This design was run with a modified .lib file in place of the original IHP SG13G2 PDK's. Gate delays, capacitances and power were changed (see the excerpt below), so these are not the results of the original IHP SG13G2. The PDK's .lef, .gds and wire RC files are unchanged.

--- config.mk ---
export PLATFORM = ihp-sg13g2
export DESIGN_NAME = counter_arb_flat
export DESIGN_NICKNAME = d
export VERILOG_FILES = /design/src/rtl/counter_arb_if.sv /design/src/rtl/counter_arb.sv /design/src/flat_wrapper.sv
export SDC_FILE = /design/constraint.sdc
export NUM_CORES = 1
export LEC_CHECK = 0
export ABC_CLOCK_PERIOD_IN_PS = 2200
export BUFFER_PORTS_ARGS = -buffer_cell sg13g2_buf_2
export CORE_MARGIN = 25
export CORE_UTILIZATION = 57
export DETAILED_ROUTE_END_ITERATION = 6
export LIB_FILES = /design/modified/sg13g2_stdcell_typ_1p20V_25C.lib
export PLACE_DENSITY = 0.84
export SLEW_MARGIN = 20
export SYNTH_ARGS = -nofsm -noshare
export SYNTH_HDL_FRONTEND = slang
export SYNTH_SLANG_ARGS = --single-unit
--- constraint.sdc ---
create_clock -name clk -period 2.2 [get_ports clk]
set_input_delay 0.11 -clock clk [delete_from_list [all_inputs] [get_ports clk]]
set_output_delay 0.11 -clock clk [all_outputs]
set_load 0.01 [all_outputs]
--- src/rtl/counter_arb_if.sv ---
// counter_arb_if -- handshake bundle between requesters and counter_arb.
//   master : drives req, len, abort; observes gnt/busy/cnt/done/done_id/aborted
//   slave  : the arbiter side (counter_arb)
//   req     [NREQ]        level request per requester
//   len     [NREQ*WIDTH]  terminal count per requester, slice i = [i*WIDTH +: WIDTH]
//   abort                 kill the current run
//   gnt     [NREQ]        one-hot owner of the shared counter
//   busy                  counter is running
//   cnt     [WIDTH]       shared counter value
//   done / done_id        completion pulse and owner index
//   aborted               pulse when a run ends without completion
interface counter_arb_if #(
    parameter int NREQ  = 4,
    parameter int WIDTH = 8
);
    localparam int IDW = (NREQ > 1) ? $clog2(NREQ) : 1;

    logic [NREQ-1:0]       req;
    logic [NREQ*WIDTH-1:0] len;
    logic                  abort;
    logic [NREQ-1:0]       gnt;
    logic                  busy;
    logic [WIDTH-1:0]      cnt;
    logic                  done;
    logic [IDW-1:0]        done_id;
    logic                  aborted;

    modport master (
        output req, len, abort,
        input  gnt, busy, cnt, done, done_id, aborted
    );

    modport slave (
        input  req, len, abort,
        output gnt, busy, cnt, done, done_id, aborted
    );
endinterface

--- src/rtl/counter_arb.sv ---
// counter_arb -- round-robin arbiter for one shared up-counter.
// A winner owns the counter from 0 up to its latched len, then the block
// pulses done (or aborted when the run is cut short) and re-arbitrates.
//   clk    rising-edge clock
//   rst_n  asynchronous active-low reset
//   bus    counter_arb_if.slave (req/len/abort in, gnt/busy/cnt/done/done_id/aborted out)
module counter_arb #(
    parameter int NREQ  = 4,
    parameter int WIDTH = 8
) (
    input  logic           clk,
    input  logic           rst_n,
    counter_arb_if.slave   bus
);
    localparam int IDW = (NREQ > 1) ? $clog2(NREQ) : 1;

    typedef enum logic [1:0] {
        S_IDLE = 2'd0,
        S_RUN  = 2'd1,
        S_DONE = 2'd2
    } state_t;

    state_t            r_state;
    logic [NREQ-1:0]   r_gnt;
    logic [WIDTH-1:0]  r_cnt;
    logic [WIDTH-1:0]  r_max;
    logic [IDW-1:0]    r_win;
    logic [IDW-1:0]    r_ptr;
    logic [IDW-1:0]    r_done_id;
    logic              r_done;
    logic              r_aborted;
    logic              r_busy;

    logic              w_found;
    logic [IDW-1:0]    w_win;
    logic [IDW:0]      w_idx;
    logic [WIDTH-1:0]  w_len_sel;
    logic [NREQ-1:0]   w_gnt_nxt;
    logic [IDW-1:0]    w_ptr_nxt;
    logic              w_stop;

    // Round-robin search: first requester at or above r_ptr, wrapping.
    // One extra index bit keeps ptr+k from overflowing before the wrap.
    always_comb begin
        w_found = 1'b0;
        w_win   = '0;
        w_idx   = '0;
        for (int k = 0; k < NREQ; k++) begin
            w_idx = {1'b0, r_ptr} + (IDW+1)'(k);
            if (w_idx >= (IDW+1)'(NREQ))
                w_idx = w_idx - (IDW+1)'(NREQ);
            if (!w_found && bus.req[w_idx[IDW-1:0]]) begin
                w_found = 1'b1;
                w_win   = w_idx[IDW-1:0];
            end
        end
    end

    // Terminal count of the winner, selected by a mux rather than a
    // variable part-select.
    always_comb begin
        w_len_sel = '0;
        for (int i = 0; i < NREQ; i++) begin
            if (w_win == IDW'(i))
                w_len_sel = bus.len[i*WIDTH +: WIDTH];
        end
    end

    assign w_gnt_nxt = {{(NREQ-1){1'b0}}, 1'b1} << w_win;
    assign w_ptr_nxt = (r_win == IDW'(NREQ-1)) ? '0 : r_win + 1'b1;

    // Dropping the owner's request is treated like an explicit abort.
    assign w_stop = bus.abort | ~bus.req[r_win];

    always_ff @(posedge clk or negedge rst_n) begin
        if (!rst_n) begin
            r_state   <= S_IDLE;
            r_gnt     <= '0;
            r_cnt     <= '0;
            r_max     <= '0;
            r_win     <= '0;
            r_ptr     <= '0;
            r_done_id <= '0;
            r_done    <= 1'b0;
            r_aborted <= 1'b0;
            r_busy    <= 1'b0;
        end else begin
            r_done    <= 1'b0;
            r_aborted <= 1'b0;
            case (r_state)
                S_IDLE: begin
                    if (w_found) begin
                        r_state <= S_RUN;
                        r_win   <= w_win;
                        r_gnt   <= w_gnt_nxt;
                        r_max   <= w_len_sel;
                        r_cnt   <= '0;
                        r_busy  <= 1'b1;
                    end
                end
                S_RUN: begin
                    // Abort is checked first so it wins over completion.
                    if (w_stop) begin
                        r_state   <= S_IDLE;
                        r_gnt     <= '0;
                        r_cnt     <= '0;
                        r_busy    <= 1'b0;
                        r_aborted <= 1'b1;
                        r_ptr     <= w_ptr_nxt;
                    end else if (r_cnt == r_max) begin
                        // cnt holds its final value through DONE.
                        r_state   <= S_DONE;
                        r_gnt     <= '0;
                        r_busy    <= 1'b0;
                        r_done    <= 1'b1;
                        r_done_id <= r_win;
                        r_ptr     <= w_ptr_nxt;
                    end else begin
                        r_cnt <= r_cnt + 1'b1;
                    end
                end
                S_DONE: begin
                    r_state <= S_IDLE;
                    r_cnt   <= '0;
                end
                default: begin
                    r_state <= S_IDLE;
                    r_gnt   <= '0;
                    r_cnt   <= '0;
                    r_busy  <= 1'b0;
                end
            endcase
        end
    end

    assign bus.gnt     = r_gnt;
    assign bus.busy    = r_busy;
    assign bus.cnt     = r_cnt;
    assign bus.done    = r_done;
    assign bus.done_id = r_done_id;
    assign bus.aborted = r_aborted;

endmodule

--- src/flat_wrapper.sv ---
// flat-port wrapper written by rule: the top's interface ports become plain ports
module counter_arb_flat 
#(
    parameter int NREQ  = 4,
    parameter int WIDTH = 8
)
  (clk, rst_n, bus_req, bus_len, bus_abort, bus_gnt, bus_busy, bus_cnt, bus_done, bus_done_id, bus_aborted);
  counter_arb_if #(.NREQ(NREQ), .WIDTH(WIDTH)) bus_i ();
  input  logic clk;
  input  logic rst_n;
  input wire logic [$bits(bus_i.req)-1:0] bus_req;
  input wire logic [$bits(bus_i.len)-1:0] bus_len;
  input wire logic [$bits(bus_i.abort)-1:0] bus_abort;
  output wire logic [$bits(bus_i.gnt)-1:0] bus_gnt;
  output wire logic [$bits(bus_i.busy)-1:0] bus_busy;
  output wire logic [$bits(bus_i.cnt)-1:0] bus_cnt;
  output wire logic [$bits(bus_i.done)-1:0] bus_done;
  output wire logic [$bits(bus_i.done_id)-1:0] bus_done_id;
  output wire logic [$bits(bus_i.aborted)-1:0] bus_aborted;
  assign bus_i.req = bus_req;
  assign bus_i.len = bus_len;
  assign bus_i.abort = bus_abort;
  assign bus_gnt = bus_i.gnt;
  assign bus_busy = bus_i.busy;
  assign bus_cnt = bus_i.cnt;
  assign bus_done = bus_i.done;
  assign bus_done_id = bus_i.done_id;
  assign bus_aborted = bus_i.aborted;
  counter_arb #(.NREQ(NREQ), .WIDTH(WIDTH)) u_core (.clk(clk), .rst_n(rst_n), .bus(bus_i));
endmodule
--- ihp-sg13g2_excerpts/config.mk ---
# Excerpt of ihp-sg13g2/config.mk
# A value set with ?= is a default, which the design's own settings replace.
export DONT_USE_CELLS += \
sg13g2_lgcp_1 \
sg13g2_sighold \
sg13g2_slgcp_1 \
sg13g2_dfrbp_2
export MIN_ROUTING_LAYER    ?= Metal2
export MAX_ROUTING_LAYER    ?= Metal5
--- ihp-sg13g2_excerpts/tech.lef ---
# Excerpt of ihp-sg13g2/lef/sg13g2_tech.lef
LAYER Metal1
  TYPE ROUTING ;
  DIRECTION HORIZONTAL ;
  PITCH 0.42 ;
  WIDTH 0.16 ;
END Metal1
LAYER Metal2
  TYPE ROUTING ;
  DIRECTION VERTICAL ;
  PITCH 0.48 ;
  WIDTH 0.20 ;
END Metal2
LAYER Metal3
  TYPE ROUTING ;
  DIRECTION HORIZONTAL ;
  PITCH 0.42 ;
  WIDTH 0.20 ;
END Metal3
LAYER Metal4
  TYPE ROUTING ;
  DIRECTION VERTICAL ;
  PITCH 0.48 ;
  WIDTH 0.20 ;
END Metal4
LAYER Metal5
  TYPE ROUTING ;
  DIRECTION HORIZONTAL ;
  PITCH 0.42 ;
  WIDTH 0.20 ;
END Metal5
# Excerpt of ihp-sg13g2/lef/sg13g2_stdcell.lef
SITE CoreSite
  CLASS CORE ;
  SIZE 0.48 BY 3.78 ;
END CoreSite
--- ihp-sg13g2_excerpts/setRC.tcl ---
# Excerpt of ihp-sg13g2/setRC.tcl
# Resistance in kohm and capacitance in pF, per um of wire. Final timing uses extracted values instead.
set_layer_rc -layer Metal2 -resistance 2.53519E-03 -capacitance 1.69121E-04
set_layer_rc -layer Metal3 -resistance 1.54329E-03 -capacitance 1.82832E-04
set_layer_rc -layer Metal4 -resistance 6.31424E-04 -capacitance 1.66454E-04
set_layer_rc -layer Metal5 -resistance 6.84051E-04 -capacitance 8.57431E-05
set_wire_rc -signal -resistance 2.07259E-03 -capacitance 1.73072E-04
set_wire_rc -clock -resistance 2.48603E-03 -capacitance 1.44812E-04
--- ihp-sg13g2_excerpts/modified/cells.lib ---
/* modified .lib: these are not the original PDK's values */
/* An excerpt, not the whole library; the values are the modified ones that the flow read. It holds,
   for a selection of cell families, the type with the most instances after synthesis (run 1). Some
   cells of the worst setup path after synthesis (run 1) are included. Some of that path's arcs have
   their delay table, with only the index points near the path's slews and loads. Of an arc's
   conditions, only those that set its delay on the path are kept. Further tables are examples, with
   their first few index points only. Everything else is left out. */
/* /design/modified/sg13g2_stdcell_typ_1p20V_25C.lib (modified) */
library (sg13g2_stdcell_typ_1p20V_25C) {
  delay_model : table_lookup;
  capacitive_load_unit (1,pf);
  leakage_power_unit : "1pW";
  time_unit : "1ns";
  voltage_unit : "1V";
  input_threshold_pct_fall : 50;
  input_threshold_pct_rise : 50;
  nom_voltage : 1.2;
  output_threshold_pct_fall : 50;
  output_threshold_pct_rise : 50;
  slew_lower_threshold_pct_fall : 20;
  slew_lower_threshold_pct_rise : 20;
  slew_upper_threshold_pct_fall : 80;
  slew_upper_threshold_pct_rise : 80;
  power_lut_template (POWER_7x7ds1) {
    variable_1 : input_transition_time;
    variable_2 : total_output_net_capacitance;
  }
  lu_table_template (TIMING_DELAY_7x7ds1) {
    variable_1 : input_net_transition;
    variable_2 : total_output_net_capacitance;
  }
  power_lut_template (passive_POWER_7x1ds1) {
    variable_1 : input_transition_time;
  }
  cell (sg13g2_a21o_1) {
    area : 12.7008;
    pin (X) {
      direction : "output";
      function : "((A1*A2)+B1)";
      timing () {
        related_pin : "A2";
        timing_sense : positive_unate;
        timing_type : combinational;
        when : "!B1";
        cell_fall (TIMING_DELAY_7x7ds1) {
          index_1 ("0.0966, 0.174, 0.3294, 0.6408");
          index_2 ("0.001, 0.0234, 0.039");
          values ( \
            "0.133122, 0.198911, 0.235391", \
            "0.155089, 0.222268, 0.259047", \
            "0.18787, 0.258126, 0.295325", \
            "0.231767, 0.309329, 0.347234" \
          );
        }
      }
    }
    pin (A1) {
      direction : "input";
      capacitance : 0.00328827;
    }
    pin (A2) {
      direction : "input";
      capacitance : 0.00339688;
    }
    pin (B1) {
      direction : "input";
      capacitance : 0.00318427;
    }
  }
  cell (sg13g2_a21oi_1) {
    area : 9.072;
    cell_leakage_power : 105.319;
    pin (Y) {
      direction : "output";
      function : "!((A1*A2)+B1)";
      internal_power () {
        related_pin : "B1";
        rise_power (POWER_7x7ds1) {
          index_1 ("0.0186, 0.0966, 0.174");
          index_2 ("0.001, 0.0234, 0.039");
          values ( \
            "0.00167563, 0.00200996, 0.00197912", \
            "0.00163122, 0.00182401, 0.00185989", \
            "0.00174628, 0.00176681, 0.00181127" \
          );
        }
      }
    }
    pin (A1) {
      direction : "input";
      capacitance : 0.00364684;
    }
    pin (A2) {
      direction : "input";
      capacitance : 0.00368988;
    }
    pin (B1) {
      direction : "input";
      capacitance : 0.00348273;
    }
  }
  cell (sg13g2_and2_1) {
    area : 9.072;
    cell_leakage_power : 96.327;
    pin (X) {
      direction : "output";
      function : "(A*B)";
      timing () {
        related_pin : "A";
        timing_sense : positive_unate;
        timing_type : combinational;
        cell_rise (TIMING_DELAY_7x7ds1) {
          index_1 ("0.0186, 0.0966");
          index_2 ("0.001, 0.0234, 0.039");
          values ( \
            "0.0682864, 0.139134, 0.184149", \
            "0.101442, 0.173292, 0.218228" \
          );
        }
      }
    }
    pin (A) {
      direction : "input";
      capacitance : 0.00259341;
    }
    pin (B) {
      direction : "input";
      capacitance : 0.00258684;
    }
  }
  cell (sg13g2_buf_4) {
    area : 14.5152;
    cell_leakage_power : 161.93;
    pin (X) {
      direction : "output";
      function : "A";
      timing () {
        related_pin : "A";
        timing_sense : positive_unate;
        timing_type : combinational;
        cell_rise (TIMING_DELAY_7x7ds1) {
          index_1 ("0.0186, 0.0966, 0.174");
          index_2 ("0.001, 0.0936, 0.156");
          values ( \
            "0.0701541, 0.145007, 0.188589", \
            "0.111436, 0.18746, 0.230816", \
            "0.140648, 0.219121, 0.262308" \
          );
        }
      }
    }
    pin (A) {
      direction : "input";
      capacitance : 0.00473875;
    }
  }
  cell (sg13g2_dfrbpq_1) {
    area : 48.9888;
    cell_leakage_power : 280.784;
    pin (Q) {
      direction : "output";
      function : "IQ";
      timing () {
        related_pin : "CLK";
        timing_sense : non_unate;
        timing_type : rising_edge;
        cell_rise (TIMING_DELAY_7x7ds1) {
          index_1 ("0.0186, 0.0966");
          index_2 ("0.0234, 0.039, 0.0648");
          values ( \
            "0.212694, 0.254277, 0.323272", \
            "0.249314, 0.291009, 0.35966" \
          );
        }
      }
    }
    pin (CLK) {
      direction : "input";
      capacitance : 0.00360058;
      internal_power () {
        rise_power (passive_POWER_7x1ds1) {
          index_1 ("0.0186, 0.0966");
          values ( \
            "0.00994212, 0.00959445" \
          );
        }
      }
    }
    pin (D) {
      direction : "input";
      capacitance : 0.00184551;
    }
    pin (RESET_B) {
      direction : "input";
      capacitance : 0.00661266;
    }
    ff (IQ,IQN) {
      clear : "RESET_B'";
      clocked_on : "CLK";
      next_state : "D";
    }
  }
  cell (sg13g2_inv_1) {
    area : 5.4432;
    cell_leakage_power : 62.3732;
    pin (Y) {
      direction : "output";
      function : "!(A)";
      timing () {
        related_pin : "A";
        timing_sense : negative_unate;
        timing_type : combinational;
        cell_rise (TIMING_DELAY_7x7ds1) {
          index_1 ("0.0186, 0.0966, 0.174");
          index_2 ("0.001, 0.0234");
          values ( \
            "0.0180969, 0.0747093", \
            "0.0350534, 0.112094", \
            "0.0435242, 0.141706" \
          );
        }
      }
    }
    pin (A) {
      direction : "input";
      capacitance : 0.00378503;
    }
  }
  cell (sg13g2_mux2_1) {
    area : 18.144;
    cell_leakage_power : 229.095;
    pin (X) {
      direction : "output";
      function : "(!S*A0)+(S*A1)";
      timing () {
        related_pin : "A0";
        timing_sense : positive_unate;
        timing_type : combinational;
        cell_rise (TIMING_DELAY_7x7ds1) {
          index_1 ("0.0186, 0.0966, 0.174");
          index_2 ("0.001, 0.0234");
          values ( \
            "0.0956479, 0.181146", \
            "0.138643, 0.224544", \
            "0.167901, 0.254883" \
          );
        }
      }
    }
    pin (A0) {
      direction : "input";
      capacitance : 0.00294738;
    }
    pin (A1) {
      direction : "input";
      capacitance : 0.00305769;
    }
    pin (S) {
      direction : "input";
      capacitance : 0.00535333;
    }
  }
  cell (sg13g2_nand2_1) {
    area : 7.2576;
    cell_leakage_power : 60.9342;
    pin (Y) {
      direction : "output";
      function : "!(A*B)";
    }
    pin (A) {
      direction : "input";
      capacitance : 0.00265506;
    }
    pin (B) {
      direction : "input";
      capacitance : 0.00273987;
    }
  }
  cell (sg13g2_nand4_1) {
    area : 10.8864;
    pin (Y) {
      direction : "output";
      function : "!(A*B*C*D)";
      timing () {
        related_pin : "C";
        timing_sense : negative_unate;
        timing_type : combinational;
        cell_fall (TIMING_DELAY_7x7ds1) {
          index_1 ("0.0966, 0.174");
          index_2 ("0.001, 0.0234");
          values ( \
            "0.0922592, 0.25265", \
            "0.108031, 0.27559" \
          );
        }
      }
    }
    pin (A) {
      direction : "input";
      capacitance : 0.00264135;
    }
    pin (B) {
      direction : "input";
      capacitance : 0.00276951;
    }
    pin (C) {
      direction : "input";
      capacitance : 0.00278674;
    }
    pin (D) {
      direction : "input";
      capacitance : 0.00275939;
    }
  }
  cell (sg13g2_nor2_1) {
    area : 7.2576;
    cell_leakage_power : 81.265;
    pin (Y) {
      direction : "output";
      function : "!(A+B)";
      timing () {
        related_pin : "A";
        timing_sense : negative_unate;
        timing_type : combinational;
        cell_rise (TIMING_DELAY_7x7ds1) {
          index_1 ("0.0186, 0.0966");
          index_2 ("0.001, 0.0234");
          values ( \
            "0.0482401, 0.198855", \
            "0.0754522, 0.234646" \
          );
        }
      }
    }
    pin (A) {
      direction : "input";
      capacitance : 0.00370963;
    }
    pin (B) {
      direction : "input";
      capacitance : 0.00356125;
    }
  }
  cell (sg13g2_o21ai_1) {
    area : 9.072;
    cell_leakage_power : 116.509;
    pin (Y) {
      direction : "output";
      function : "!((A1+A2)*B1)";
      timing () {
        related_pin : "A2";
        timing_sense : negative_unate;
        timing_type : combinational;
        cell_fall (TIMING_DELAY_7x7ds1) {
          index_1 ("0.174, 0.3294");
          index_2 ("0.001, 0.0234");
          values ( \
            "0.112154, 0.294501", \
            "0.13455, 0.363871" \
          );
        }
      }
    }
    pin (A1) {
      direction : "input";
      capacitance : 0.00377614;
    }
    pin (A2) {
      direction : "input";
      capacitance : 0.00374147;
    }
    pin (B1) {
      direction : "input";
      capacitance : 0.00359479;
    }
  }
  cell (sg13g2_or2_1) {
    area : 9.072;
    cell_leakage_power : 103.406;
    pin (X) {
      direction : "output";
      function : "(A+B)";
      timing () {
        related_pin : "A";
        timing_sense : positive_unate;
        timing_type : combinational;
        cell_rise (TIMING_DELAY_7x7ds1) {
          index_1 ("0.0186, 0.0966");
          index_2 ("0.001, 0.0234, 0.039");
          values ( \
            "0.05073, 0.110107, 0.149197", \
            "0.0841774, 0.144025, 0.183163" \
          );
        }
      }
    }
    pin (A) {
      direction : "input";
      capacitance : 0.00234531;
    }
    pin (B) {
      direction : "input";
      capacitance : 0.00218226;
    }
  }
  cell (sg13g2_xnor2_1) {
    area : 14.5152;
    cell_leakage_power : 159.709;
    pin (Y) {
      direction : "output";
      function : "!(A^B)";
      timing () {
        related_pin : "A";
        timing_sense : positive_unate;
        timing_type : combinational;
        when : "B";
        cell_rise (TIMING_DELAY_7x7ds1) {
          index_1 ("0.0966, 0.174");
          index_2 ("0.001, 0.0234, 0.039");
          values ( \
            "0.134044, 0.223006, 0.279085", \
            "0.161385, 0.251781, 0.308077" \
          );
        }
      }
      internal_power () {
        related_pin : "B";
        rise_power (POWER_7x7ds1) {
          index_1 ("0.0186, 0.0966");
          index_2 ("0.001, 0.0234, 0.039");
          values ( \
            "0.010182, 0.0101396, 0.00990865", \
            "0.00975036, 0.00995215, 0.00990312" \
          );
        }
      }
    }
    pin (A) {
      direction : "input";
      capacitance : 0.00584666;
    }
    pin (B) {
      direction : "input";
      capacitance : 0.00529184;
    }
  }
}
(results with the modified .lib)
# ---- The excerpt's cells in the synthesized netlist (run 1)
# cell_type count area_um2
set synth_cell_usage {}
lappend synth_cell_usage {dfrbpq_1 31 1518.7}
lappend synth_cell_usage {inv_1 19 103.4}
lappend synth_cell_usage {a21oi_1 17 154.2}
lappend synth_cell_usage {nand2_1 14 101.6}
lappend synth_cell_usage {nor2_1 11 79.8}
lappend synth_cell_usage {o21ai_1 10 90.7}
lappend synth_cell_usage {and2_1 9 81.6}
lappend synth_cell_usage {xnor2_1 8 116.1}
lappend synth_cell_usage {a21o_1 6 76.2}
lappend synth_cell_usage {nand4_1 5 54.4}
lappend synth_cell_usage {buf_4 4 58.1}
lappend synth_cell_usage {mux2_1 3 54.4}
lappend synth_cell_usage {or2_1 3 27.2}
lappend synth_cell_usage {{types not in the excerpt (19)} 59 729.2}
lappend synth_cell_usage {total 199 3245.7}

# ---- Worst setup path after synthesis (run 1), arc by arc
# No wires, ideal clock.
dict set report synth_path_start {
  kind {flip-flop to flip-flop}
  launch_clock_arrival_ns 0.0000
}
# cell_type arc edge_in_out in_slew_ns fanout load_pF arc_delay_ns t_out_ns
set synth_path_arcs {}
lappend synth_path_arcs {dfrbpq_1 {CLK -> Q} {rise -> rise} 0.0000 10 0.0420 0.2534 0.2534}
lappend synth_path_arcs {xnor2_1 {A -> Y} {rise -> rise} 0.1703 2 0.0055 0.1781 0.4316}
lappend synth_path_arcs {nand4_1 {C -> Y} {rise -> fall} 0.1154 3 0.0136 0.1870 0.6186}
lappend synth_path_arcs {o21ai_1 {A2 -> Y} {fall -> rise} 0.1653 3 0.0088 0.2500 0.8686}
lappend synth_path_arcs {o21ai_1 {A2 -> Y} {rise -> fall} 0.2093 5 0.0167 0.2527 1.1213}
lappend synth_path_arcs {a21o_1 {A2 -> X} {fall -> fall} 0.1874 1 0.0019 0.1605 1.2818}
dict set report synth_path_end {
  arrival_ns 1.2818
  t_required_ns 2.0846
  setup_slack_ns 0.8028
}

(results with the modified .lib)
==> results of run 1 <==
logic make-up after synthesis:
kind of cell	count (synthesis)	synth area share
buf+inv	28	0.06149
simple gates	71	0.2052
xor+xnor	9	0.04025
flops	31	0.4679
mux	5	0.03466
compound gates	55	0.1906
registers in the layout, summed over array words and instances (netlist names):
name / count
u_core.bus.cnt: 8
u_core.r_max: 8
u_core.bus.gnt: 4
u_core.bus.done_id: 2
u_core.r_ptr: 2
u_core.r_state: 2
u_core.r_win: 2
u_core.bus.aborted: 1
u_core.bus.busy: 1
u_core.bus.done: 1
worst max-delay path: cells and delay by family, from the launching register on:
kind	cells	cell delay [ns]
AO/OA/AOI/OAI	3	0.89
flip-flops	1	0.28
AND/OR/NAND/NOR	1	0.23
XOR/XNOR	1	0.19
per-layer routing:
layer   vias to the layer above  routed length [um]  track usage
Metal5                        -                   0            0
Metal4                        0                 196            0
Metal3                       45                3685       0.1183
Metal2                      776                3455       0.1492
Metal1                      873                   -            -
cells in the mapped netlist:
cell type | count | area, sq um
sg13g2_nand2_1 | 14 | 101.6
sg13g2_nor3_1 | 1 | 9.072
sg13g2_nand3_1 | 7 | 63.50
sg13g2_o21ai_1 | 10 | 90.72
sg13g2_and3_1 | 1 | 12.70
sg13g2_xnor2_1 | 8 | 116.1
sg13g2_or3_1 | 1 | 12.70
sg13g2_xor2_1 | 1 | 14.52
sg13g2_buf_1 | 4 | 29.03
sg13g2_or2_1 | 3 | 27.22
sg13g2_inv_1 | 19 | 103.4
sg13g2_or3_2 | 2 | 29.03
sg13g2_a21oi_1 | 17 | 154.2
sg13g2_nand4_1 | 5 | 54.43
sg13g2_nor3_2 | 1 | 16.33
sg13g2_nand3b_1 | 3 | 38.10
sg13g2_and4_1 | 2 | 29.03
sg13g2_mux2_2 | 1 | 19.96
sg13g2_a22oi_1 | 6 | 65.09
sg13g2_nor2b_1 | 2 | 18.14
sg13g2_mux4_1 | 1 | 38.10
sg13g2_nor2_1 | 11 | 79.83
sg13g2_a221oi_1 | 16 | 232.2
sg13g2_nor4_1 | 2 | 21.77
sg13g2_nand2b_1 | 5 | 45.36
sg13g2_buf_2 | 1 | 9.072
sg13g2_dfrbpq_1 | 31 | 1519
sg13g2_mux2_1 | 3 | 54.43
sg13g2_nor2b_2 | 2 | 25.40
sg13g2_buf_4 | 4 | 58.06
sg13g2_a21o_1 | 6 | 76.20
sg13g2_and2_1 | 9 | 81.65
cell usage in the layout (no fill, tap or decap), types with 3 or more instances in the layout:
master / count
sg13g2_nand4_1: 5
sg13g2_mux2_1: 3
sg13g2_nand3_1: 7
sg13g2_buf_1: 12
sg13g2_o21ai_1: 10
sg13g2_xnor2_1: 8
sg13g2_a21oi_1: 17
sg13g2_a22oi_1: 6
sg13g2_and2_1: 9
sg13g2_a21o_1: 6
sg13g2_a221oi_1: 16
sg13g2_nand2b_1: 5
sg13g2_nand3b_1: 3
sg13g2_buf_2: 55
sg13g2_dfrbpq_1: 31
sg13g2_nor2_1: 11
sg13g2_or2_1: 3
sg13g2_nand2_1: 14
sg13g2_inv_1: 20
sg13g2_buf_4: 9
power breakdown:
group / switching (mW) / internal (mW)
clock network: 0.155 / 0.129
logic: 0.383 / 0.261
registers: 0.109 / 0.917
how the worst min path moves through the flow:
stage | slack [ns] | end | cells past startpoint | from
after floorplan | 0.20 | u_core.bus.aborted$_DFF_PN0_ | 0 | rst_n
after global placement | 0.29 | u_core.r_max[4]$_DFFE_PN0P_ | 3 | bus_len[20]
after detailed placement | 0.29 | u_core.r_max[4]$_DFFE_PN0P_ | 3 | bus_len[20]
after CTS | 0.05 | u_core.r_max[6]$_DFFE_PN0P_ | 3 | bus_len[6]
after global routing | 0.05 | u_core.r_max[6]$_DFFE_PN0P_ | 3 | bus_len[6]
final | 0.05 | u_core.r_max[6]$_DFFE_PN0P_ | 3 | bus_len[6]
area by class of cell:
type	instances	area [sq um]	area share
Clock buffer	9	130.6	0.03374
Timing Repair Buffer	67	586.1	0.1514
Multi-Input combinational cell	140	1528	0.3946
Inverter	19	103.4	0.02671
Sequential cell	31	1519	0.3922
Clock inverter	1	5.443	0.001406
==> flow_metrics.env, run 1 <==
export IMPL_run_status="finished, final reports clean"
export IMPL_pin_count_of_the_biggest_net_entering_global_routing=9
export IMPL_max_cap_violations=0
export IMPL_timing_setup_critical_path_class="flop to flop"
export IMPL_grt_total_usage=0.06614
export IMPL_globalRouteOverflowTotal=0
export IMPL_detail_route_iter0_violations=97
export IMPL_pins_over_their_fanout_limit=0
export IMPL_initial_utilization=0.6036
export IMPL_synth_yosys_seq_area_share=0.4679
export IMPL_end_of_the_worst_register_to_register_path="u_core.bus.gnt[3]$_DFFE_PN0P_"
export IMPL_timing_reg2reg_worst_path_depth=5
export IMPL_resize_count_post_cts=0
export IMPL_grt_setup_unrepaired="no"
export IMPL_timing_critical_path_to="u_core.bus.gnt[3]$_DFFE_PN0P_"
export IMPL_timing_critical_path_arrival_ns=1.81
export IMPL_post_dp_cell_area_sq_mm=0.003736
export IMPL_synth_avg_cell_area_sq_um=16.31
export IMPL_netlist_instances=199
export IMPL_period_share=0.7681
export IMPL_worstReg2RegStart="u_core.bus.cnt[1]$_DFFE_PN0P_"
export IMPL_numCtsBuffers=9
export IMPL_clock_skew_final_ns=0.004951
export IMPL_cts_root_buffer="sg13g2_buf_4"
export IMPL_well_tap_count=0
export IMPL_layout_cells_non_filler=267
export IMPL_final_design_area_no_fill_sq_mm=0.003872
export IMPL_die_width_um=125.5
export IMPL_layout_min_cycle_time_ns=1.690
export IMPL_final_max_slew_viol_count=0
export IMPL_timing_hold_ws_ns=0.05139
export IMPL_detail_route_wl_per_cell_um=27.48
export IMPL_fp_dieArea_sq_mm=0.01574
export IMPL_totalWireLength_um=7337
export IMPL_dr_total_vias=1694
export IMPL_max_freq_ghz=0.5918
export IMPL_nets=307
export IMPL_area_added_between_synthesis_and_finish_pct=19.28
export IMPL_layout_drive_gt1_share=0.2622
export IMPL_clock_tree_htree_level_count=3
export IMPL_grt_first_pass_wirelength_um=11440
export IMPL_cp_data_required_time_ns=2.32
export IMPL_crit_path_frequent_cell="sg13g2_o21ai_1"
export IMPL_pre_cts_ws_ns=0.5102
export IMPL_final_critical_path_setup_slack_ns=0.5101
export IMPL_total_leakage_power_nw=99.86
export IMPL_power_density_mw_per_mm2=504.7
export IMPL_postSynthNetCount=238
export IMPL_chipHeight_um=125.5
export IMPL_ctsLongestPathBuffers=2
export IMPL_cell_at_the_slowest_stage_of_the_critical_path="sg13g2_o21ai_1"
export IMPL_critical_path_cell_chain="xnor2_1, nand4_1, o21ai_1, o21ai_1, a21o_1"
export IMPL_antenna_violations_before_repair=0
export IMPL_filler_cell_count=259
export IMPL_synth_yosys_warnings=1
export IMPL_numClockSinks=31
export IMPL_tns_ns=0
export IMPL_rows=19
export IMPL_worst_path_largest_cell_delay_ns=0.37
export IMPL_final_setup_violations=0
export IMPL_critical_path_startpoint="u_core.bus.cnt[1]$_DFFE_PN0P_"
export IMPL_gp_routability_congestion=0.5776
export IMPL_cts_tree="built"
export IMPL_critical_path_endpoint_type="flop"
export IMPL_place_hpwl_um=6015
export IMPL_max_slew_margin=0.8229
export IMPL_first_global_vias=1770
export IMPL_core_region_area_sq_mm=0.005378
export IMPL_worst_setup_path_start_kind="flop"
export IMPL_post_cts_setup_buffer_count=0
export IMPL_post_cts_hold_buffer_count=0
export IMPL_synth_seq_cells=31
export IMPL_port_buffer_count=55
export IMPL_max_vdd_ir_drop_mv=8.541
export IMPL_utilization=0.7200
export IMPL_firstDrtPassIters=4
export IMPL_antenna_cells_inserted=0
export IMPL_vias_per_cell=6.345
export IMPL_hold_viol_final=0
export IMPL_synth_distinct_cells=32
export IMPL_post_synth_instance_area_sq_mm=0.003246
export IMPL_post_place_cells=257
export IMPL_timing_critical_path_fanout_max=8
export IMPL_drt_antenna_violating_nets=0
export IMPL_worst_case_register_to_register_setup_slack_ns=0.51
export IMPL_io_pins=56
export IMPL_clkSlewWorstSetupHoldPaths_ns=0.04
export IMPL_drc=0
export IMPL_total_power_mw=1.954
export IMPL_hold_class="primary input to flop"
export IMPL_worst_slew_pin_transition_ns=0.4441
export IMPL_insertion_delay_to_the_later_sink_of_the_worst_skew_pair_ns=0.23
Power figures use the tool's default switching activity.
==> run 2, diff against run 1 <==
--- a/config.mk
+++ b/config.mk
@@ -5,13 +5,13 @@
 export SDC_FILE = /design/constraint.sdc
 export NUM_CORES = 1
 export LEC_CHECK = 0
-export ABC_CLOCK_PERIOD_IN_PS = 2200
+export ABC_CLOCK_PERIOD_IN_PS = 1700
 export BUFFER_PORTS_ARGS = -buffer_cell sg13g2_buf_2
 export CORE_MARGIN = 25
-export CORE_UTILIZATION = 57
+export CORE_UTILIZATION = 53
 export DETAILED_ROUTE_END_ITERATION = 6
 export LIB_FILES = /design/modified/sg13g2_stdcell_typ_1p20V_25C.lib
-export PLACE_DENSITY = 0.84
+export PLACE_DENSITY = 0.78
 export SLEW_MARGIN = 20
 export SYNTH_ARGS = -nofsm -noshare
 export SYNTH_HDL_FRONTEND = slang
==> constraint.sdc (replaced) <==
create_clock -name clk -period 1.7 [get_ports clk]
set_input_delay 0.085 -clock clk [delete_from_list [all_inputs] [get_ports clk]]
set_output_delay 0.085 -clock clk [all_outputs]
set_load 0.01 [all_outputs]
(results with the modified .lib)
==> run 2 against run 1 <==
Effect of this change: cell area is 1.2% higher; critical path depth increased by 1; largest cell class unchanged; via count decreased by 0.18%; total power increased by 29%; setup slack worse by 0.28 ns; combinational power up 31%; largest power group unchanged; hold slack worse by 0.016 ns; die area grew 4.5%; first-iteration DRC count unchanged; clock skew fell by 0.00058 ns.
==> flow_metrics.env, run 2 (same netlist as run 1, synthesis figures left out) <==
export IMPL_layout_drive_gt1_share=0.2637
export IMPL_firstDrtPassIters=4
export IMPL_chipHeight_um=128.3
export IMPL_netSwitchingFraction=0.3262
export IMPL_timing_setup_critical_path_class="flop to flop"
export IMPL_end_of_the_worst_register_to_register_path="u_core.bus.busy$_DFFE_PN0P_"
export IMPL_worst_slew_pin_transition_ns=0.3562
export IMPL_die_width_um=128.3
export IMPL_first_global_vias=1773
export IMPL_detail_route_iter0_violations=97
export IMPL_total_leakage_power_nw=126.5
export IMPL_antenna_cells_inserted=0
export IMPL_well_tap_count=0
export IMPL_hold_path_endpoint="u_core.r_max[0]$_DFFE_PN0P_"
export IMPL_clock_skew_final_ns=0.004375
export IMPL_timing_reg2reg_worst_path_depth=6
export IMPL_cts_tree="built"
export IMPL_antenna_violations_before_repair=0
export IMPL_max_vdd_ir_drop_mv=8.780
export IMPL_timing_critical_path_fanout_max=5
export IMPL_ctsLongestPathBuffers=2
export IMPL_gp_routability_congestion=0.5474
export IMPL_insertion_delay_to_the_later_sink_of_the_worst_skew_pair_ns=0.23
export IMPL_post_dp_cell_area_sq_mm=0.003774
export IMPL_totalWireLength_um=7089
export IMPL_critical_path_endpoint_type="flop"
export IMPL_crit_path_frequent_cell="sg13g2_o21ai_1"
export IMPL_fp_dieArea_sq_mm=0.01645
export IMPL_run_status="finished, final reports clean"
export IMPL_grt_first_pass_wirelength_um=11150
export IMPL_max_slew_margin=0.8579
export IMPL_vias_per_cell=6.194
export IMPL_initial_utilization=0.5522
export IMPL_resize_count_post_cts=0
export IMPL_max_freq_ghz=0.6820
export IMPL_pins_over_their_fanout_limit=0
export IMPL_power_share_combinational=0.335
export IMPL_critical_path_cell_chain="xnor2_1, nand4_1, o21ai_1, o21ai_1, buf_2, a21o_1"
export IMPL_worstReg2RegStart="u_core.bus.cnt[5]$_DFFE_PN0P_"
export IMPL_nets=313
export IMPL_drc=0
export IMPL_worst_case_register_to_register_setup_slack_ns=0.23
export IMPL_cts_root_buffer="sg13g2_buf_4"
export IMPL_detail_route_wl_per_cell_um=25.97
export IMPL_grt_setup_unrepaired="no"
export IMPL_buffer_and_inverter_count_on_the_worst_path=1
export IMPL_grt_total_usage=0.06170
export IMPL_timing_critical_path_arrival_ns=1.58
export IMPL_utilization=0.6667
export IMPL_power_net_switching_uw=824.5
export IMPL_hold_viol_final=0
export IMPL_area_added_between_synthesis_and_finish_pct=20.74
export IMPL_final_design_area_no_fill_sq_mm=0.003919
export IMPL_timing_hold_ws_ns=0.03527
export IMPL_cp_data_required_time_ns=1.82
export IMPL_wirelength_metal2_um=3416
export IMPL_min_path_cells=3
export IMPL_rows=20
export IMPL_post_place_cells=262
export IMPL_worst_setup_path_start_kind="flop"
export IMPL_place_hpwl_um=5935
export IMPL_critPathTopFamily="compound AO/OA/AOI/OAI gates"
export IMPL_power_density_mw_per_mm2=645.0
export IMPL_globalRouteOverflowTotal=0
export IMPL_hold_class="primary input to flop"
export IMPL_final_setup_violations=0
export IMPL_drt_antenna_violating_nets=0
export IMPL_numClockSinks=31
export IMPL_pin_count_of_the_biggest_net_entering_global_routing=9
export IMPL_commonest_non_fill_non_tap_cell_in_the_layout="sg13g2_buf_2"
export IMPL_core_region_area_sq_mm=0.005879
export IMPL_layout_cells_non_filler=273
export IMPL_port_buffer_count=55
export IMPL_share_clk_of_total_power=0.143
export IMPL_min_delay_start="bus_len[0]"
export IMPL_layout_common_cells="sg13g2_buf_2, sg13g2_dfrbpq_1, sg13g2_inv_1"
export IMPL_clock_tree_htree_level_count=3
export IMPL_metal4_length_um=137
export IMPL_routed_wire_length_on_metal3_um=3536
export IMPL_worst_path_largest_cell_delay_ns=0.32
export IMPL_max_cap_violations=0
export IMPL_io_pins=56
export IMPL_final_max_slew_viol_count=0
export IMPL_layout_min_cycle_time_ns=1.466
export IMPL_dr_total_vias=1691
export IMPL_cell_at_the_slowest_stage_of_the_critical_path="sg13g2_o21ai_1"
export IMPL_internal_power_mw=1.703
export IMPL_numCtsBuffers=9
export IMPL_period_share=0.8625
export IMPL_tns_ns=0
export IMPL_power_frac_seq=0.522
export IMPL_clkSlewWorstSetupHoldPaths_ns=0.04
## run 2: cell types whose count changed in the layout (fill, tap and decap cells not counted)
| cell | before | now |
|---|---|---|
| sg13g2_buf_1 | 12 | 16 |
| sg13g2_buf_2 | 55 | 57 |
## run 2: how the worst max path moves through the flow
| stage | from | to | cells after the start |
|---|---|---|---|
| after floorplan | u_core.bus.cnt[0]$_DFFE_PN0P_ | u_core.bus.busy$_DFFE_PN0P_ | 5 |
| after CTS | u_core.r_win[0]$_DFFE_PN0P_ | u_core.bus.busy$_DFFE_PN0P_ | 5 |
| after global routing | u_core.bus.cnt[2]$_DFFE_PN0P_ | u_core.bus.busy$_DFFE_PN0P_ | 6 |
| after global placement | u_core.r_win[0]$_DFFE_PN0P_ | u_core.bus.gnt[3]$_DFFE_PN0P_ | 5 |
| final | u_core.bus.cnt[5]$_DFFE_PN0P_ | u_core.bus.busy$_DFFE_PN0P_ | 6 |
| after detailed placement | u_core.r_win[0]$_DFFE_PN0P_ | u_core.bus.busy$_DFFE_PN0P_ | 5 |
## run 2: metrics by stage
step | setup WS (ns) | power (mW)
2_1_floorplan | 0.3028 | 1.911
3_3_place_gp | 0.1952 | 2.154
3_5_place_dp | 0.1132 | 2.172
4_1_cts | 0.09336 | 2.535
5_1_grt | 0.08248 | 2.698
6_report | 0.2338 | 2.528
## run 2: worst register-to-register path: cells and delay by family (launching register included)
family	cells	stage delay, ns
AO/OA/AOI/OAI	3	0.62
AND/OR/NAND/NOR	1	0.23
flip-flops	1	0.22
XOR/XNOR	1	0.16
buffers and inverters	1	0.13
## run 2: layout make-up
class	instances	area, sq um
clock inverter	1	5.443
clock buffer	9	130.6
timing repair buffer	73	633.2
fill	308	1960
sequential	31	1519
inverter	19	103.4
multi-input combinational	140	1528
## run 2: power groups by stage
stage | registers (mW) | logic [mW] | clock network, mW
after global placement | 1.32 | 0.829 | 0
after CTS | 1.32 | 0.841 | 0.370
after detailed placement | 1.33 | 0.841 | 0
after floorplan | 1.32 | 0.591 | 0
after global routing | 1.35 | 0.951 | 0.401
final | 1.32 | 0.848 | 0.361
## run 2: repair_timing
action,in CTS,in global routing
setup buffers,0,1
endpoints found under the setup margin,0,5
hold buffers,0,0
## run 2: metal layers
metal,up-vias,track usage,part of all wire
Metal3,35,0.1086,0.50
Metal4,0,0,0.019
Metal1,888,-,-
Metal5,-,0,0
Metal2,768,0.1413,0.48
==> run 3, diff against run 2 <==
--- a/config.mk
+++ b/config.mk
@@ -7,7 +7,7 @@
 export LEC_CHECK = 0
 export ABC_CLOCK_PERIOD_IN_PS = 1700
 export BUFFER_PORTS_ARGS = -buffer_cell sg13g2_buf_2
-export CORE_MARGIN = 25
+export CORE_MARGIN = 18
 export CORE_UTILIZATION = 53
 export DETAILED_ROUTE_END_ITERATION = 6
 export LIB_FILES = /design/modified/sg13g2_stdcell_typ_1p20V_25C.lib
(results with the modified .lib)
==> run 3 against run 2 <==
Effect of this change: routed wire length is 1.4% lower; combinational power hardly changed; critical path depth stayed put; die area fell by 21%; register-to-register slack worse by 0.06 ns; cell count shrank 0.37%; clock skew grew 0.00078 ns; largest cell class unchanged.
==> flow_metrics.env, run 3 (same netlist as run 1, synthesis figures left out) <==
export IMPL_run_status="finished, final reports clean"
export IMPL_core_region_area_sq_mm=0.005879
export IMPL_antenna_violations_before_repair=0
export IMPL_max_vdd_ir_drop_mv=5.201
export IMPL_wirelength_metal2_um=3364
export IMPL_dr_total_vias=1725
export IMPL_worst_setup_path_start_kind="flop"
export IMPL_resize_count_post_cts=0
export IMPL_pin_count_of_the_biggest_net_entering_global_routing=9
export IMPL_rows=20
export IMPL_area_added_between_synthesis_and_finish_pct=20.63
export IMPL_post_cts_hold_buffer_count=0
export IMPL_max_cap_violations=0
export IMPL_total_power_mw=2.534
export IMPL_die_width_um=114.3
export IMPL_gp_routability_congestion=0.5517
export IMPL_utilization=0.6660
export IMPL_post_dp_cell_area_sq_mm=0.003770
export IMPL_numClockSinks=31
export IMPL_pins_over_their_fanout_limit=0
export IMPL_initial_utilization=0.5522
export IMPL_numCtsBuffers=9
export IMPL_timing_setup_critical_path_class="flop to flop"
export IMPL_worst_slew_pin_transition_ns=0.3821
export IMPL_total_leakage_power_nw=124.5
export IMPL_final_setup_violations=0
export IMPL_power_density_mw_per_mm2=647.3
export IMPL_antenna_cells_inserted=0
export IMPL_insertion_delay_to_the_later_sink_of_the_worst_skew_pair_ns=0.23
export IMPL_max_slew_margin=0.8476
export IMPL_nets=312
export IMPL_clock_skew_final_ns=0.005151
export IMPL_routed_wire_length_on_metal3_um=3327
export IMPL_grt_first_pass_wirelength_um=11280
export IMPL_timing_critical_path_arrival_ns=1.65
export IMPL_metal4_length_um=300
export IMPL_final_max_slew_viol_count=0
export IMPL_firstDrtPassIters=4
export IMPL_commonest_non_fill_non_tap_cell_in_the_layout="sg13g2_buf_2"
export IMPL_cell_at_the_slowest_stage_of_the_critical_path="sg13g2_o21ai_1"
export IMPL_worst_path_largest_cell_delay_ns=0.30
export IMPL_layout_common_cells="sg13g2_buf_2, sg13g2_dfrbpq_1, sg13g2_inv_1"
export IMPL_timing_hold_ws_ns=0.03093
export IMPL_fp_dieArea_sq_mm=0.01306
export IMPL_hold_viol_final=0
export IMPL_drt_antenna_violating_nets=0
export IMPL_io_pins=56
export IMPL_globalRouteOverflowTotal=0
export IMPL_port_buffer_count=55
export IMPL_detail_route_wl_per_cell_um=25.71
export IMPL_max_freq_ghz=0.6536
export IMPL_layout_min_cycle_time_ns=1.530
export IMPL_critical_path_cell_chain="xnor2_1, nand4_1, o21ai_1, o21ai_1, buf_2, a21o_1"
export IMPL_chipHeight_um=114.3
export IMPL_cp_data_required_time_ns=1.82
export IMPL_grt_setup_unrepaired="no"
export IMPL_layout_drive_gt1_share=0.2721
export IMPL_first_global_vias=1802
export IMPL_clock_tree_htree_level_count=3
export IMPL_place_hpwl_um=5699
export IMPL_timing_critical_path_fanout_max=8
export IMPL_cts_tree="built"
export IMPL_filler_cell_count=324
export IMPL_grt_total_usage=0.07983
export IMPL_detail_route_iter0_violations=101
export IMPL_clkSlewWorstSetupHoldPaths_ns=0.04
export IMPL_vias_per_cell=6.342
export IMPL_cts_root_buffer="sg13g2_buf_4"
export IMPL_tns_ns=0
export IMPL_drc=0
export IMPL_period_share=0.9000
export IMPL_ctsLongestPathBuffers=2
export IMPL_crit_path_frequent_cell="sg13g2_o21ai_1"
export IMPL_hold_class="primary input to flop"
export IMPL_final_design_area_no_fill_sq_mm=0.003915
export IMPL_totalWireLength_um=6992
export IMPL_critical_path_endpoint_type="flop"
export IMPL_well_tap_count=0
run 3: cell count changes in the layout (fill, tap and decap cells not counted):
cell / previous run / this run
sg13g2_buf_1: 16 / 13
sg13g2_buf_2: 57 / 59
run 3: area by class of cell:
type                            instances  area (sq um)  share of cell area
Inverter                               19         103.4             0.02641
Sequential cell                        31          1519              0.3879
Multi-Input combinational cell        140          1528              0.3902
Timing Repair Buffer                   72         629.6              0.1608
Clock inverter                          1         5.443            0.001390
Clock buffer                            9         130.6             0.03336
run 3: power by group:
group | internal (mW) | switching, mW | total, mW
Sequential | 1.19 | 0.142 | 1.33
Combinational | 0.351 | 0.497 | 0.848
Clock | 0.166 | 0.191 | 0.357
run 3: metal layers:
layer	up-vias	track usage	share of wire
Metal5	-	0	0
Metal4	0	0.003358	0.043
Metal3	57	0.1277	0.48
Metal2	780	0.1966	0.48
Metal1	888	-	-
run 3: timing repair:
| action | in CTS | in global routing |
|---|---|---|
| setup endpoints to repair | 0 | 5 |
| setup buffers | 0 | 1 |
| endpoints found under the hold margin | 0 | 0 |
run 3: per-stage QoR:
stage / std cells / setup slack, ns
final: 272 / 0.1699
after global routing: 272 / 0.02625
after CTS: 271 / 0.07904
after detailed placement: 261 / 0.09271
after global placement: 261 / 0.1709
after floorplan: 199 / 0.3028
run 3: path summary, 6_finish.rpt:
kind                                                from                       endpoint  slack [ns]  depth (start not counted)
max in group asynchronous                          rst_n  u_core.bus.gnt[3]$_DFFE_PN0P_        1.14                          3
min                                           bus_len[0]    u_core.r_max[0]$_DFFE_PN0P_        0.03                          3
min in group asynchronous                          rst_n    u_core.r_max[2]$_DFFE_PN0P_        0.05                          1
max reg2reg                u_core.bus.cnt[1]$_DFFE_PN0P_  u_core.bus.gnt[3]$_DFFE_PN0P_        0.17                          6
max                        u_core.bus.cnt[1]$_DFFE_PN0P_  u_core.bus.gnt[3]$_DFFE_PN0P_        0.17                          6
min reg2reg                u_core.bus.gnt[1]$_DFFE_PN0P_  u_core.bus.gnt[1]$_DFFE_PN0P_        0.31                          1
run 3: worst max-delay path, delay by kind of cell, from the launching register on:
family	cells	cell delay (ns)
XOR/XNOR	1	0.20
AND/OR/NAND/NOR	1	0.22
AO/OA/AOI/OAI	3	0.60
flip-flops	1	0.27
buffers and inverters	1	0.13
